[config.mk]
export PLATFORM = asap7
export DESIGN_NAME = uart_tx_sched
export DESIGN_NICKNAME = d
export VERILOG_FILES = /design/src/rtl/uart_pkg.sv /design/src/rtl/uart_tx_sched_rr_arbiter.sv /design/src/rtl/uart_tx_sched.sv
export SDC_FILE = /design/constraint.sdc
export NUM_CORES = 1
export LEC_CHECK = 0
export BUFFER_PORTS_ARGS = -buffer_cell BUFx2_ASAP7_75t_R
export CAP_MARGIN = 10
export CORE_ASPECT_RATIO = 1.2
export CORE_MARGIN = 2
export CORE_UTILIZATION = 55
export CORNER = BC
export DETAILED_ROUTE_END_ITERATION = 10
export PLACE_DENSITY = 0.82
export SYNTH_ARGS = -nofsm -noshare
export SYNTH_HDL_FRONTEND = slang
export SYNTH_SLANG_ARGS = --single-unit
[constraint.sdc]
# times in ps, capacitances in fF
create_clock -name clk -period 290 [get_ports clk]
set_input_delay 29 -clock clk [delete_from_list [all_inputs] [get_ports clk]]
set_output_delay 29 -clock clk [all_outputs]
set_load 2 [all_outputs]
[src/rtl/uart_pkg.sv]
// Shared types and constants for the UART transmit scheduler.
package uart_pkg;

  // Frame sequencing states of the transmit scheduler.
  typedef enum logic [1:0] {
    IDLE  = 2'd0,
    START = 2'd1,
    DATA  = 2'd2,
    STOP  = 2'd3
  } state_t;

  // Ticks per serial bit expected from the baud generator.
  localparam int unsigned OVERSAMPLE_DEFAULT = 16;

  // Level driven on the line between frames and during the stop bit.
  localparam logic IDLE_LEVEL = 1'b1;

endpackage : uart_pkg

[src/rtl/uart_tx_sched_rr_arbiter.sv]
// Combinational round-robin arbiter; the caller owns the pointer register.
module rr_arbiter
  import uart_pkg::*;
#(
  parameter int unsigned NUM_REQ = 4,
  localparam int unsigned IW = $clog2(NUM_REQ)
) (
  input  logic [NUM_REQ-1:0] req,
  input  logic [IW-1:0]      ptr,
  input  logic               en,
  output logic [NUM_REQ-1:0] gnt,
  output logic [IW-1:0]      gnt_id
);

  logic          found;
  logic [IW:0]   pos;

  // Scan upward from ptr with wrap-around; first asserted request wins.
  always_comb begin
    gnt    = '0;
    gnt_id = '0;
    found  = 1'b0;
    pos    = '0;
    if (en) begin
      for (int unsigned k = 0; k < NUM_REQ; k++) begin
        pos = (IW+1)'(ptr) + (IW+1)'(k);
        if (pos >= (IW+1)'(NUM_REQ)) begin
          pos = pos - (IW+1)'(NUM_REQ);
        end
        if (!found && req[IW'(pos)]) begin
          found           = 1'b1;
          gnt[IW'(pos)]   = 1'b1;
          gnt_id          = IW'(pos);
        end
      end
    end
  end

endmodule : rr_arbiter

[src/rtl/uart_tx_sched.sv]
// Round-robin scheduler sharing one 8N1 serial TX line among NUM_REQ producers.
module uart_tx_sched
  import uart_pkg::*;
#(
  parameter int unsigned NUM_REQ    = 4,
  parameter int unsigned DATA_BITS  = 8,
  parameter int unsigned OVERSAMPLE = OVERSAMPLE_DEFAULT
) (
  input  logic                           clk,
  input  logic                           reset,
  input  logic                           bclk,
  input  logic [NUM_REQ-1:0]             req,
  input  logic [NUM_REQ*DATA_BITS-1:0]   data,
  output logic [NUM_REQ-1:0]             gnt,
  output logic [$clog2(NUM_REQ)-1:0]     gnt_id,
  output logic                           busy,
  output logic                           txd
);

  localparam int unsigned IW = $clog2(NUM_REQ);
  localparam int unsigned TW = $clog2(OVERSAMPLE);
  localparam int unsigned BW = $clog2(DATA_BITS);
  localparam logic [TW-1:0] TICK_LAST = TW'(OVERSAMPLE - 1);
  localparam logic [BW-1:0] BIT_LAST  = BW'(DATA_BITS - 1);
  localparam logic [IW-1:0] ID_LAST   = IW'(NUM_REQ - 1);

  state_t                state;
  logic [IW-1:0]         ptr;
  logic [IW-1:0]         next_ptr;
  logic [TW-1:0]         tick_cnt;
  logic [BW-1:0]         bit_cnt;
  logic [DATA_BITS-1:0]  shreg;
  logic [DATA_BITS-1:0]  sel_byte;
  logic [NUM_REQ-1:0]    arb_gnt;
  logic [IW-1:0]         arb_id;
  logic                  arb_en;
  logic                  bit_end;

  // Arbitrate only while the line is free.
  assign arb_en = (state == IDLE);

  rr_arbiter #(
    .NUM_REQ (NUM_REQ)
  ) u_arb (
    .req    (req),
    .ptr    (ptr),
    .en     (arb_en),
    .gnt    (arb_gnt),
    .gnt_id (arb_id)
  );

  // Byte owned by the winning requester.
  assign sel_byte = DATA_BITS'(data >> (arb_id * DATA_BITS));

  // A bit ends on the tick that completes its OVERSAMPLE-tick window.
  assign bit_end = bclk && (tick_cnt == TICK_LAST);

  // Priority moves to the requester just after the winner.
  always_comb begin
    next_ptr = arb_id + IW'(1);
    if (arb_id == ID_LAST) begin
      next_ptr = '0;
    end
  end

  // Frame sequencer with registered line, grant and busy outputs.
  always_ff @(posedge clk or posedge reset) begin
    if (reset) begin
      state    <= IDLE;
      ptr      <= '0;
      tick_cnt <= '0;
      bit_cnt  <= '0;
      shreg    <= '0;
      gnt      <= '0;
      gnt_id   <= '0;
      busy     <= 1'b0;
      txd      <= IDLE_LEVEL;
    end else begin
      gnt <= '0;
      if ((state != IDLE) && bclk) begin
        tick_cnt <= bit_end ? '0 : tick_cnt + TW'(1);
      end
      case (state)
        IDLE: begin
          if (|arb_gnt) begin
            gnt      <= arb_gnt;
            gnt_id   <= arb_id;
            shreg    <= sel_byte;
            ptr      <= next_ptr;
            tick_cnt <= '0;
            busy     <= 1'b1;
            txd      <= ~IDLE_LEVEL;
            state    <= START;
          end
        end
        START: begin
          if (bit_end) begin
            bit_cnt <= '0;
            txd     <= shreg[0];
            state   <= DATA;
          end
        end
        DATA: begin
          if (bit_end) begin
            shreg   <= shreg >> 1;
            bit_cnt <= bit_cnt + BW'(1);
            if (bit_cnt == BIT_LAST) begin
              txd   <= IDLE_LEVEL;
              state <= STOP;
            end else begin
              txd   <= shreg[1];
            end
          end
        end
        STOP: begin
          if (bit_end) begin
            busy  <= 1'b0;
            state <= IDLE;
          end
        end
        default: begin
          state <= IDLE;
        end
      endcase
    end
  end

endmodule : uart_tx_sched
==> reports/results.tsv, run 1 <==
stage	metric	value	unit
timing	worst slew pin tran	76.6	ps
timing	minimum period implied by the final worst setup slack	244	ps
placed_design	gpl congestion	0.530	
final_layout	most frequent cells in the layout	BUFx2 (49), INVx1 (29), DFFASRHQNx1 (27), TIEHIx1 (27), AND3x1 (16)	
route	drt initial violations	79	
timing	Final WS setup	46.4	ps
route	wire length per cell	1.90	um
power	PD cells	22100	nW/um2
global_routing	Global Route Usage Sum	6.36	%
synth	Yosys reg bits	27	
die	total die area	119	um2
route	M3 wire length	299	um
worst_setup_path	CP Class	flop to flop	
timing	RSZ-0062 raised after global routing	false	
clocking	setup bufs post-CTS	0	
final_layout	share of post-route cells with drive strength above 1	32.2	%
placed_design	pre-CTS setup slack	54.2	ps
clocking	# hold bufs at CTS	0	
route	WL M4	66	um
die	die span in y	11.6	um
route	drt drc	0	
timing	final hold vios	0	
timing	Post-Route Setup TNS	0	ps
route	Routed Wire Length	611	um
final_layout	nets	307	
timing	Clock Skew	4.09	ps
clocking	root buffer cell	BUFx2	
route	M2 WL	205	um
clocking	htree depth	1	
global_routing	vias in the first global route	2066	
clocking	Skew-Pair Late Insertion Delay	39	ps
global_routing	total gr overflow	0	
synth	Avg Cell Area, Syn	0.132	um2
worst_setup_path	CP max FO	12	
hold_path	worst min-delay path class	input port to asynchronous set/reset pin	
timing	Max Freq	4.11	GHz
placed_design	Post-DP HPWL	480	um
route	first-pass detailed-route iteration total	4	
timing	Max-slew headroom	76.1	%
clocking	Max clock buf depth	2	
synth	Synth cell types	29	
synth	post-synthesis sequential area ratio	39.0	%
route	Vias	2203	
power	leakage power	15.0	nW
global_routing	pin count of the biggest net entering global routing	28	
synth	Cell Area, Synth	26.3	um2
timing	endpoints failing setup	0	
route	Detail Route Antenna Nets	0	
power	peak supply drop	4180	uV
timing	fin crit share	84.0	%
die	Initial Util	58.0	%
clocking	CTS tree	built	
die	chip width	10.3	um
die	IO Pins	47	
final_layout	Syn-to-layout area delta	22.1	%
die	core area	45.3	um2
synth	Synth warnings	1	
worst_setup_path	Critical-path top delay cell	DFFASRHQNx1	
worst_setup_path	max incr delay on CP	65	ps
clocking	clock slew at reported path FFs	35	ps
timing	max-slew violations	0	
synth	Syn Inst Count	199	
global_routing	first-pass GRT wire length	1010	um
worst_setup_path	CP Capture Type	flop	
final_layout	commonest non-fill, non-tap cell in the layout	BUFx2	
worst_setup_path	worst reg2reg setup slack	46	ps
flow_run	Max-Cap Viols	0	
die	# rows	27	
worst_setup_path	Worst EP arrival	280	ps
route	DR vias/cell	6.86	
worst_setup_path	CP Data Required Time	326	ps
placed_design	# port buffers	46	
clocking	cells resized by post-CTS repair	0	
final_layout	diodes inserted	0	
clocking	Num CTS Buffers	3	
worst_setup_path	CP Launch Type	flop	
clocking	clock sinks	27	
worst_setup_path	Most Frequent Cell on Critical Path	OR4x1	
worst_setup_path	CP Cell Sequence	AND3x1, AO221x1, OR4x1, OA211x2, OR4x1, AO22x1	
run_status	status	finished clean	
power breakdown:
group | internal [W] | switching [W]
sequential | 0.000216 | 0.0000609
clock | 0.0000378 | 0.0000436
combinational | 0.000168 | 0.000182
routing by layer:
metal	vias to the layer above	global-route usage, %	part of all wire, %
M7	-	0	0
M6	0	0	0
M5	0	2.67	6.5
M4	32	2.18	11
M3	159	13.0	49
M2	1173	13.0	34
M1	839	-	-
path summary, 6_finish.rpt:
| kind | startpoint | to | cells past startpoint |
|---|---|---|---|
| max in group asynchronous | reset | txd$_DFFE_PP1P_ | 3 |
| hold reg to reg | txd$_DFFE_PP1P_ | txd$_DFFE_PP1P_ | 1 |
| setup / recovery | ptr[1]$_DFFE_PP0P_ | shreg[6]$_DFFE_PP0P_ | 6 |
| min in group clk | req[0] | gnt[0]$_DFF_PP0_ | 2 |
| hold / removal | reset | tick_cnt[0]$_DFF_PP0_ | 3 |
| setup reg to reg | ptr[1]$_DFFE_PP0P_ | shreg[6]$_DFFE_PP0P_ | 6 |
cells in the mapped netlist (all sizes together):
master	number	area, um2
DFFASRHQN	27	10.2
OA33	1	0.146
OR3	6	0.525
OA31	1	0.219
AO22	7	0.977
AND2	9	0.787
TIEHI	1	0.0437
NAND2	10	0.875
OA211	10	1.17
AOI22	1	0.146
OR2	2	0.175
AO221	5	0.729
AOI221	1	0.204
OAI21	3	0.350
AND3	16	1.40
OR5	2	0.233
AO21	14	1.22
AO32	8	0.933
INV	29	1.27
OA21	5	0.510
BUF	11	0.977
XOR2	1	0.160
AOI21	7	0.816
AND4	9	0.919
NOR2	5	0.437
OR4	8	0.816
flip-flops by register name, summed over array words and instances, names as in the netlist:
signal and cells:
bit_cnt 3, busy 1, gnt 4, gnt_id 2
ptr 2, shreg 8, state 2, tick_cnt 4
txd 1
kinds of logic after synthesis:
family                    after synthesis  synth area share (%)
AOI/OAI and AO/OA                      63                  28.2
xor gates and xnor gates                1                 0.610
buffers and inverters                  40                  8.55
DFF                                    27                  39.0
other                                   1                 0.166
and+or+nand+nor                        67                  23.5
layout make-up:
cell class	instances	area [um2]
Sequential cell	27	10.2
Clock buffer	4	0.452
Tie cell	27	1.18
Tap cell	54	1.57
Timing Repair Buffer	49	3.62
Inverter	29	1.27
Fill cell	262	13.2
Multi-Input combinational cell	131	13.7
critical path: cells and delay by family, from the launching register on:
kind,cells,cell delay (ps)
AOI/OAI and AO/OA,3,84
and+or+nand+nor,3,91
DFF,1,65
per-stage QoR:
stage | instances | hold WS, ps | cell area [um2] | util, % | power (W)
after floorplan | 225 | 31.2 | 27.4 | - | 0.000586
after global placement | 317 | 39.3 | 31.6 | 69.9 | 0.000625
after detailed placement | 317 | 40.4 | 31.6 | 69.9 | 0.000628
after CTS | 321 | 7.63 | 32.1 | 70.9 | 0.000707
after global routing | 321 | 6.36 | 32.1 | 70.9 | 0.000735
final | 321 | 6.42 | 32.1 | 70.9 | 0.000708
Note: power is estimated with default switching activity, not from simulation.
==> inputs of run 2 (changes only) <==
--- a/config.mk
+++ b/config.mk
@@ -5,14 +5,15 @@
 export SDC_FILE = /design/constraint.sdc
 export NUM_CORES = 1
 export LEC_CHECK = 0
+export ABC_AREA = 1
 export BUFFER_PORTS_ARGS = -buffer_cell BUFx2_ASAP7_75t_R
 export CAP_MARGIN = 10
 export CORE_ASPECT_RATIO = 1.2
 export CORE_MARGIN = 2
-export CORE_UTILIZATION = 55
+export CORE_UTILIZATION = 52
 export CORNER = BC
 export DETAILED_ROUTE_END_ITERATION = 10
-export PLACE_DENSITY = 0.82
+export PLACE_DENSITY = 0.79
 export SYNTH_ARGS = -nofsm -noshare
 export SYNTH_HDL_FRONTEND = slang
 export SYNTH_SLANG_ARGS = --single-unit
==> constraint.sdc (replaced) <==
# times in ps, capacitances in fF
create_clock -name clk -period 210 [get_ports clk]
set_input_delay 21 -clock clk [delete_from_list [all_inputs] [get_ports clk]]
set_output_delay 21 -clock clk [all_outputs]
set_load 2 [all_outputs]
==> run 2 against run 1 <==
The run now ends with negative setup slack unresolved. Core utilization is 2.0 points higher. Clock skew is 0.86 ps lower. Via count increased by 25%. Synthesized cell count rose by 49%. Setup slack got worse by 100 ps. Die area rose by 28%. Sequential share of layout area fell by 11 points. Critical endpoint is now shreg[2]$_DFFE_PP0P_. Highest routed layer unchanged.
==> reports/results.tsv, run 2 <==
stage	metric	value	unit	change
global_routing	total gr overflow	0		unchanged
route	drt initial violations	33		was 79
route	Detail Route Antenna Nets	0		unchanged
timing	max-slew violations	0		unchanged
timing	Final WS setup	-55.8	ps	was 46.4 ps
synth	asr flop ratio synth	100	%	unchanged
die	total die area	152	um2	was 119 um2
clocking	Num CTS Buffers	3		unchanged
final_layout	share of post-route cells with drive strength above 1	34.0	%	was 32.2%
flow_run	Max-Cap Viols	0		unchanged
worst_setup_path	CP max FO	7		was 12
placed_design	pre-CTS setup slack	-53.0	ps	was 54.2 ps
timing	final hold vios	0		unchanged
global_routing	first-pass GRT wire length	1230	um	was 1010 um
final_layout	diodes inserted	0		unchanged
global_routing	pin count of the biggest net entering global routing	16		was 28
worst_setup_path	CP Data Required Time	245	ps	was 326 ps
route	wire length per cell	1.48	um	was 1.90 um
clocking	CTS tree	built		unchanged
die	IO Pins	47		unchanged
synth	Synth warnings	1		unchanged
synth	leading area contributor after synthesis	DFFASRHQNx1		unchanged
synth	Yosys top cell area share	28.3	%	was 39.0%
route	WL M4	51	um	was 66 um
route	Routed Wire Length	729	um	was 611 um
worst_setup_path	CP Launch Type	flop		unchanged
synth	top post-synthesis cells by area	DFFASRHQNx1 (28%), OAI21x1 (14%), NAND2x1 (8.7%), NAND3x1 (8.4%), INVx1 (7.9%)		was DFFASRHQNx1 (39%), AND3x1 (5.3%), INVx1 (4.8%), AO21x1 (4.7%), OA211x2 (4.4%)
clocking	htree depth	1		unchanged
route	first-pass detailed-route iteration total	3		was 4
final_layout	Syn-to-layout area delta	34.9	%	was 22.1%
timing	endpoints failing setup	24		was 0
clocking	clock slew at reported path FFs	32	ps	was 35 ps
clocking	Skew-Pair Late Insertion Delay	38	ps	was 39 ps
synth	Avg Cell Area, Syn	0.122	um2	was 0.132 um2
synth	commonest cells in the netlist	INVx1 (65), OAI21x1 (44), NAND2x1 (36)		was INVx1 (29), DFFASRHQNx1 (27), AND3x1 (16)
placed_design	# placed instances	477		was 317
synth	Synth cell types	28		was 29
final_layout	nets	466		was 307
worst_setup_path	Worst EP arrival	301	ps	was 280 ps
timing	RSZ-0062 raised after global routing	true		was false
worst_setup_path	CP Class	flop to flop		unchanged
route	drt drc	0		unchanged
final_layout	commonest non-fill, non-tap cell in the layout	INVx1		was BUFx2
route	M3 wire length	382	um	was 299 um
clocking	Max clock buf depth	2		unchanged
die	Initial Util	54.0	%	was 58.0%
clocking	root buffer cell	BUFx2		unchanged
route	M2 WL	258	um	was 205 um
timing	Clock Skew	3.23	ps	was 4.09 ps
synth	Yosys reg bits	27		unchanged
hold_path	worst min-delay path class	input port to flop		was input port to asynchronous set/reset pin
final_layout	Non-Filler Instances	492		was 321
final_layout	Largest regs	shreg x8, gnt x4, tick_cnt x4		unchanged
final_layout	Largest Register	shreg		unchanged
synth	Syn Inst Count	297		was 199
global_routing	vias in the first global route	2776		was 2,066
synth	post-synthesis sequential area ratio	28.3	%	was 39.0%
global_routing	Global Route Usage Sum	5.88	%	was 6.36%
worst_setup_path	CP Capture Type	flop		unchanged
placed_design	Post-DP HPWL	632	um	was 480 um
synth	cell with the most instances after synthesis	INVx1		unchanged
synth	Cell Area, Synth	36.1	um2	was 26.3 um2
timing	minimum period implied by the final worst setup slack	266	ps	was 244 ps
die	# rows	33		was 27
timing	Max-slew headroom	71.1	%	was 76.1%
timing	worst hold slack	6.24	ps	was 6.42 ps
die	core area	66.9	um2	was 45.3 um2
timing	Max Freq	3.76	GHz	was 4.11 GHz
final_layout	most frequent cells in the layout	INVx1 (63), BUFx2 (50), BUFx3 (47)		was BUFx2 (49), INVx1 (29), DFFASRHQNx1 (27), TIEHIx1 (27), AND3x1 (16)
run_status	failing checks	negative setup slack		
timing	fin crit share	127	%	was 84.0%
route	DR vias/cell	5.59		was 6.86
final_layout	number of flip-flops under the largest register name	8		unchanged
run_status	status	finished, violations left		was finished clean
placed_design	gpl congestion	0.550		was 0.530
timing	worst slew pin tran	92.5	ps	was 76.6 ps
route	Vias	2749		was 2,203
die	chip width	11.6	um	was 10.3 um
placed_design	# port buffers	46		unchanged
synth	prevailing post-synth register cell	DFFASRHQNx1		unchanged
die	die span in y	13.1	um	was 11.6 um
worst_setup_path	worst reg2reg setup slack	-56	ps	was 46 ps
clocking	clock sinks	27		unchanged
==> run 2: cell count changes after synthesis, sizes merged, moves of 12 or more <==
| cell | delta |
|---|---|
| INV | +41 |
| OAI21 | +41 |
| NAND2 | +30 |
| NOR2 | +26 |
| NAND3 | +20 |
| AOI21 | +12 |
==> run 2: final cells by class <==
class                      count  area [um2]
sequential                    27        10.2
multi-input combinational    191        22.2
timing repair buffer         107        9.43
tie                           27        1.18
clock buffer                   4       0.452
inverter                      70        3.27
tap                           66        1.92
fill                         362        18.2
==> run 2: timing repair <==
| item | in CTS | in global routing |
|---|---|---|
| endpoints found under the setup margin | 24 | 24 |
| endpoints found under the hold margin | 13 | 0 |
| resized for setup | 12 | 6 |
| setup buffers | 6 | 3 |
| cloned | 1 | 1 |
| pin swaps | 3 | 4 |
| hold buffers | 1 | 0 |
==> run 2: critical path: stages (launching register included) <==
cell and delay [ps]:
DFFASRHQNx1 52, BUFx6f 20, NAND2x1 16, NAND2x2 9, NAND2x1 12, NAND2x1 11
BUFx3 16, OAI21x1 14, NOR2x2 14, NOR2x2 15, INVx4 11, NAND3x2 15
INVx2 9, BUFx6f 19, NAND3x1 14, OAI21x1 11
==> run 2: path summary, 6_finish.rpt <==
path / to / startpoint / cells past startpoint
min in group asynchronous: tick_cnt[2]$_DFF_PP0_ / reset / 3
setup reg to reg: shreg[2]$_DFFE_PP0P_ / ptr[0]$_DFFE_PP0P_ / 15
hold reg to reg: busy$_DFFE_PP0P_ / busy$_DFFE_PP0P_ / 1
max in group asynchronous: shreg[5]$_DFFE_PP0P_ / reset / 4
hold / removal: tick_cnt[0]$_DFF_PP0_ / bclk / 3
setup / recovery: shreg[2]$_DFFE_PP0P_ / ptr[0]$_DFFE_PP0P_ / 15
==> run 2: cells by family (layout without fill, tap and decap cells) <==
group | after synthesis | count (layout) | synth area share [%]
AND/OR/NAND/NOR | 114 | 114 | 34.9
XOR/XNOR | 2 | 2 | 0.929
AO/OA/AOI/OAI | 75 | 75 | 23.8
flip-flops | 27 | 27 | 28.3
buffers and inverters | 78 | 181 | 11.9
other | 1 | 27 | 0.121
==> run 2: through the flow <==
stage               TNS [ps]  cell area, um2  util (%)
global route           -1279            48.7      72.9
floorplan              -1239            37.7         -
finish                 -1018            48.7      72.9
global placement        -937            46.7      69.9
CTS                     -978            48.3      72.2
detailed placement      -974            46.7      69.9
==> run 2: per-layer routing <==
layer | track usage (%) | share of wire [%]
M2 | 11.5 | 35
M3 | 12.7 | 52
M4 | 1.62 | 7.0
M5 | 2.63 | 5.1
M6 | 0 | 0
M7 | 0 | 0
Power of run 2 is not shown: default switching activity piles up to over one toggle a cycle in this logic, so the estimate is an artifact.
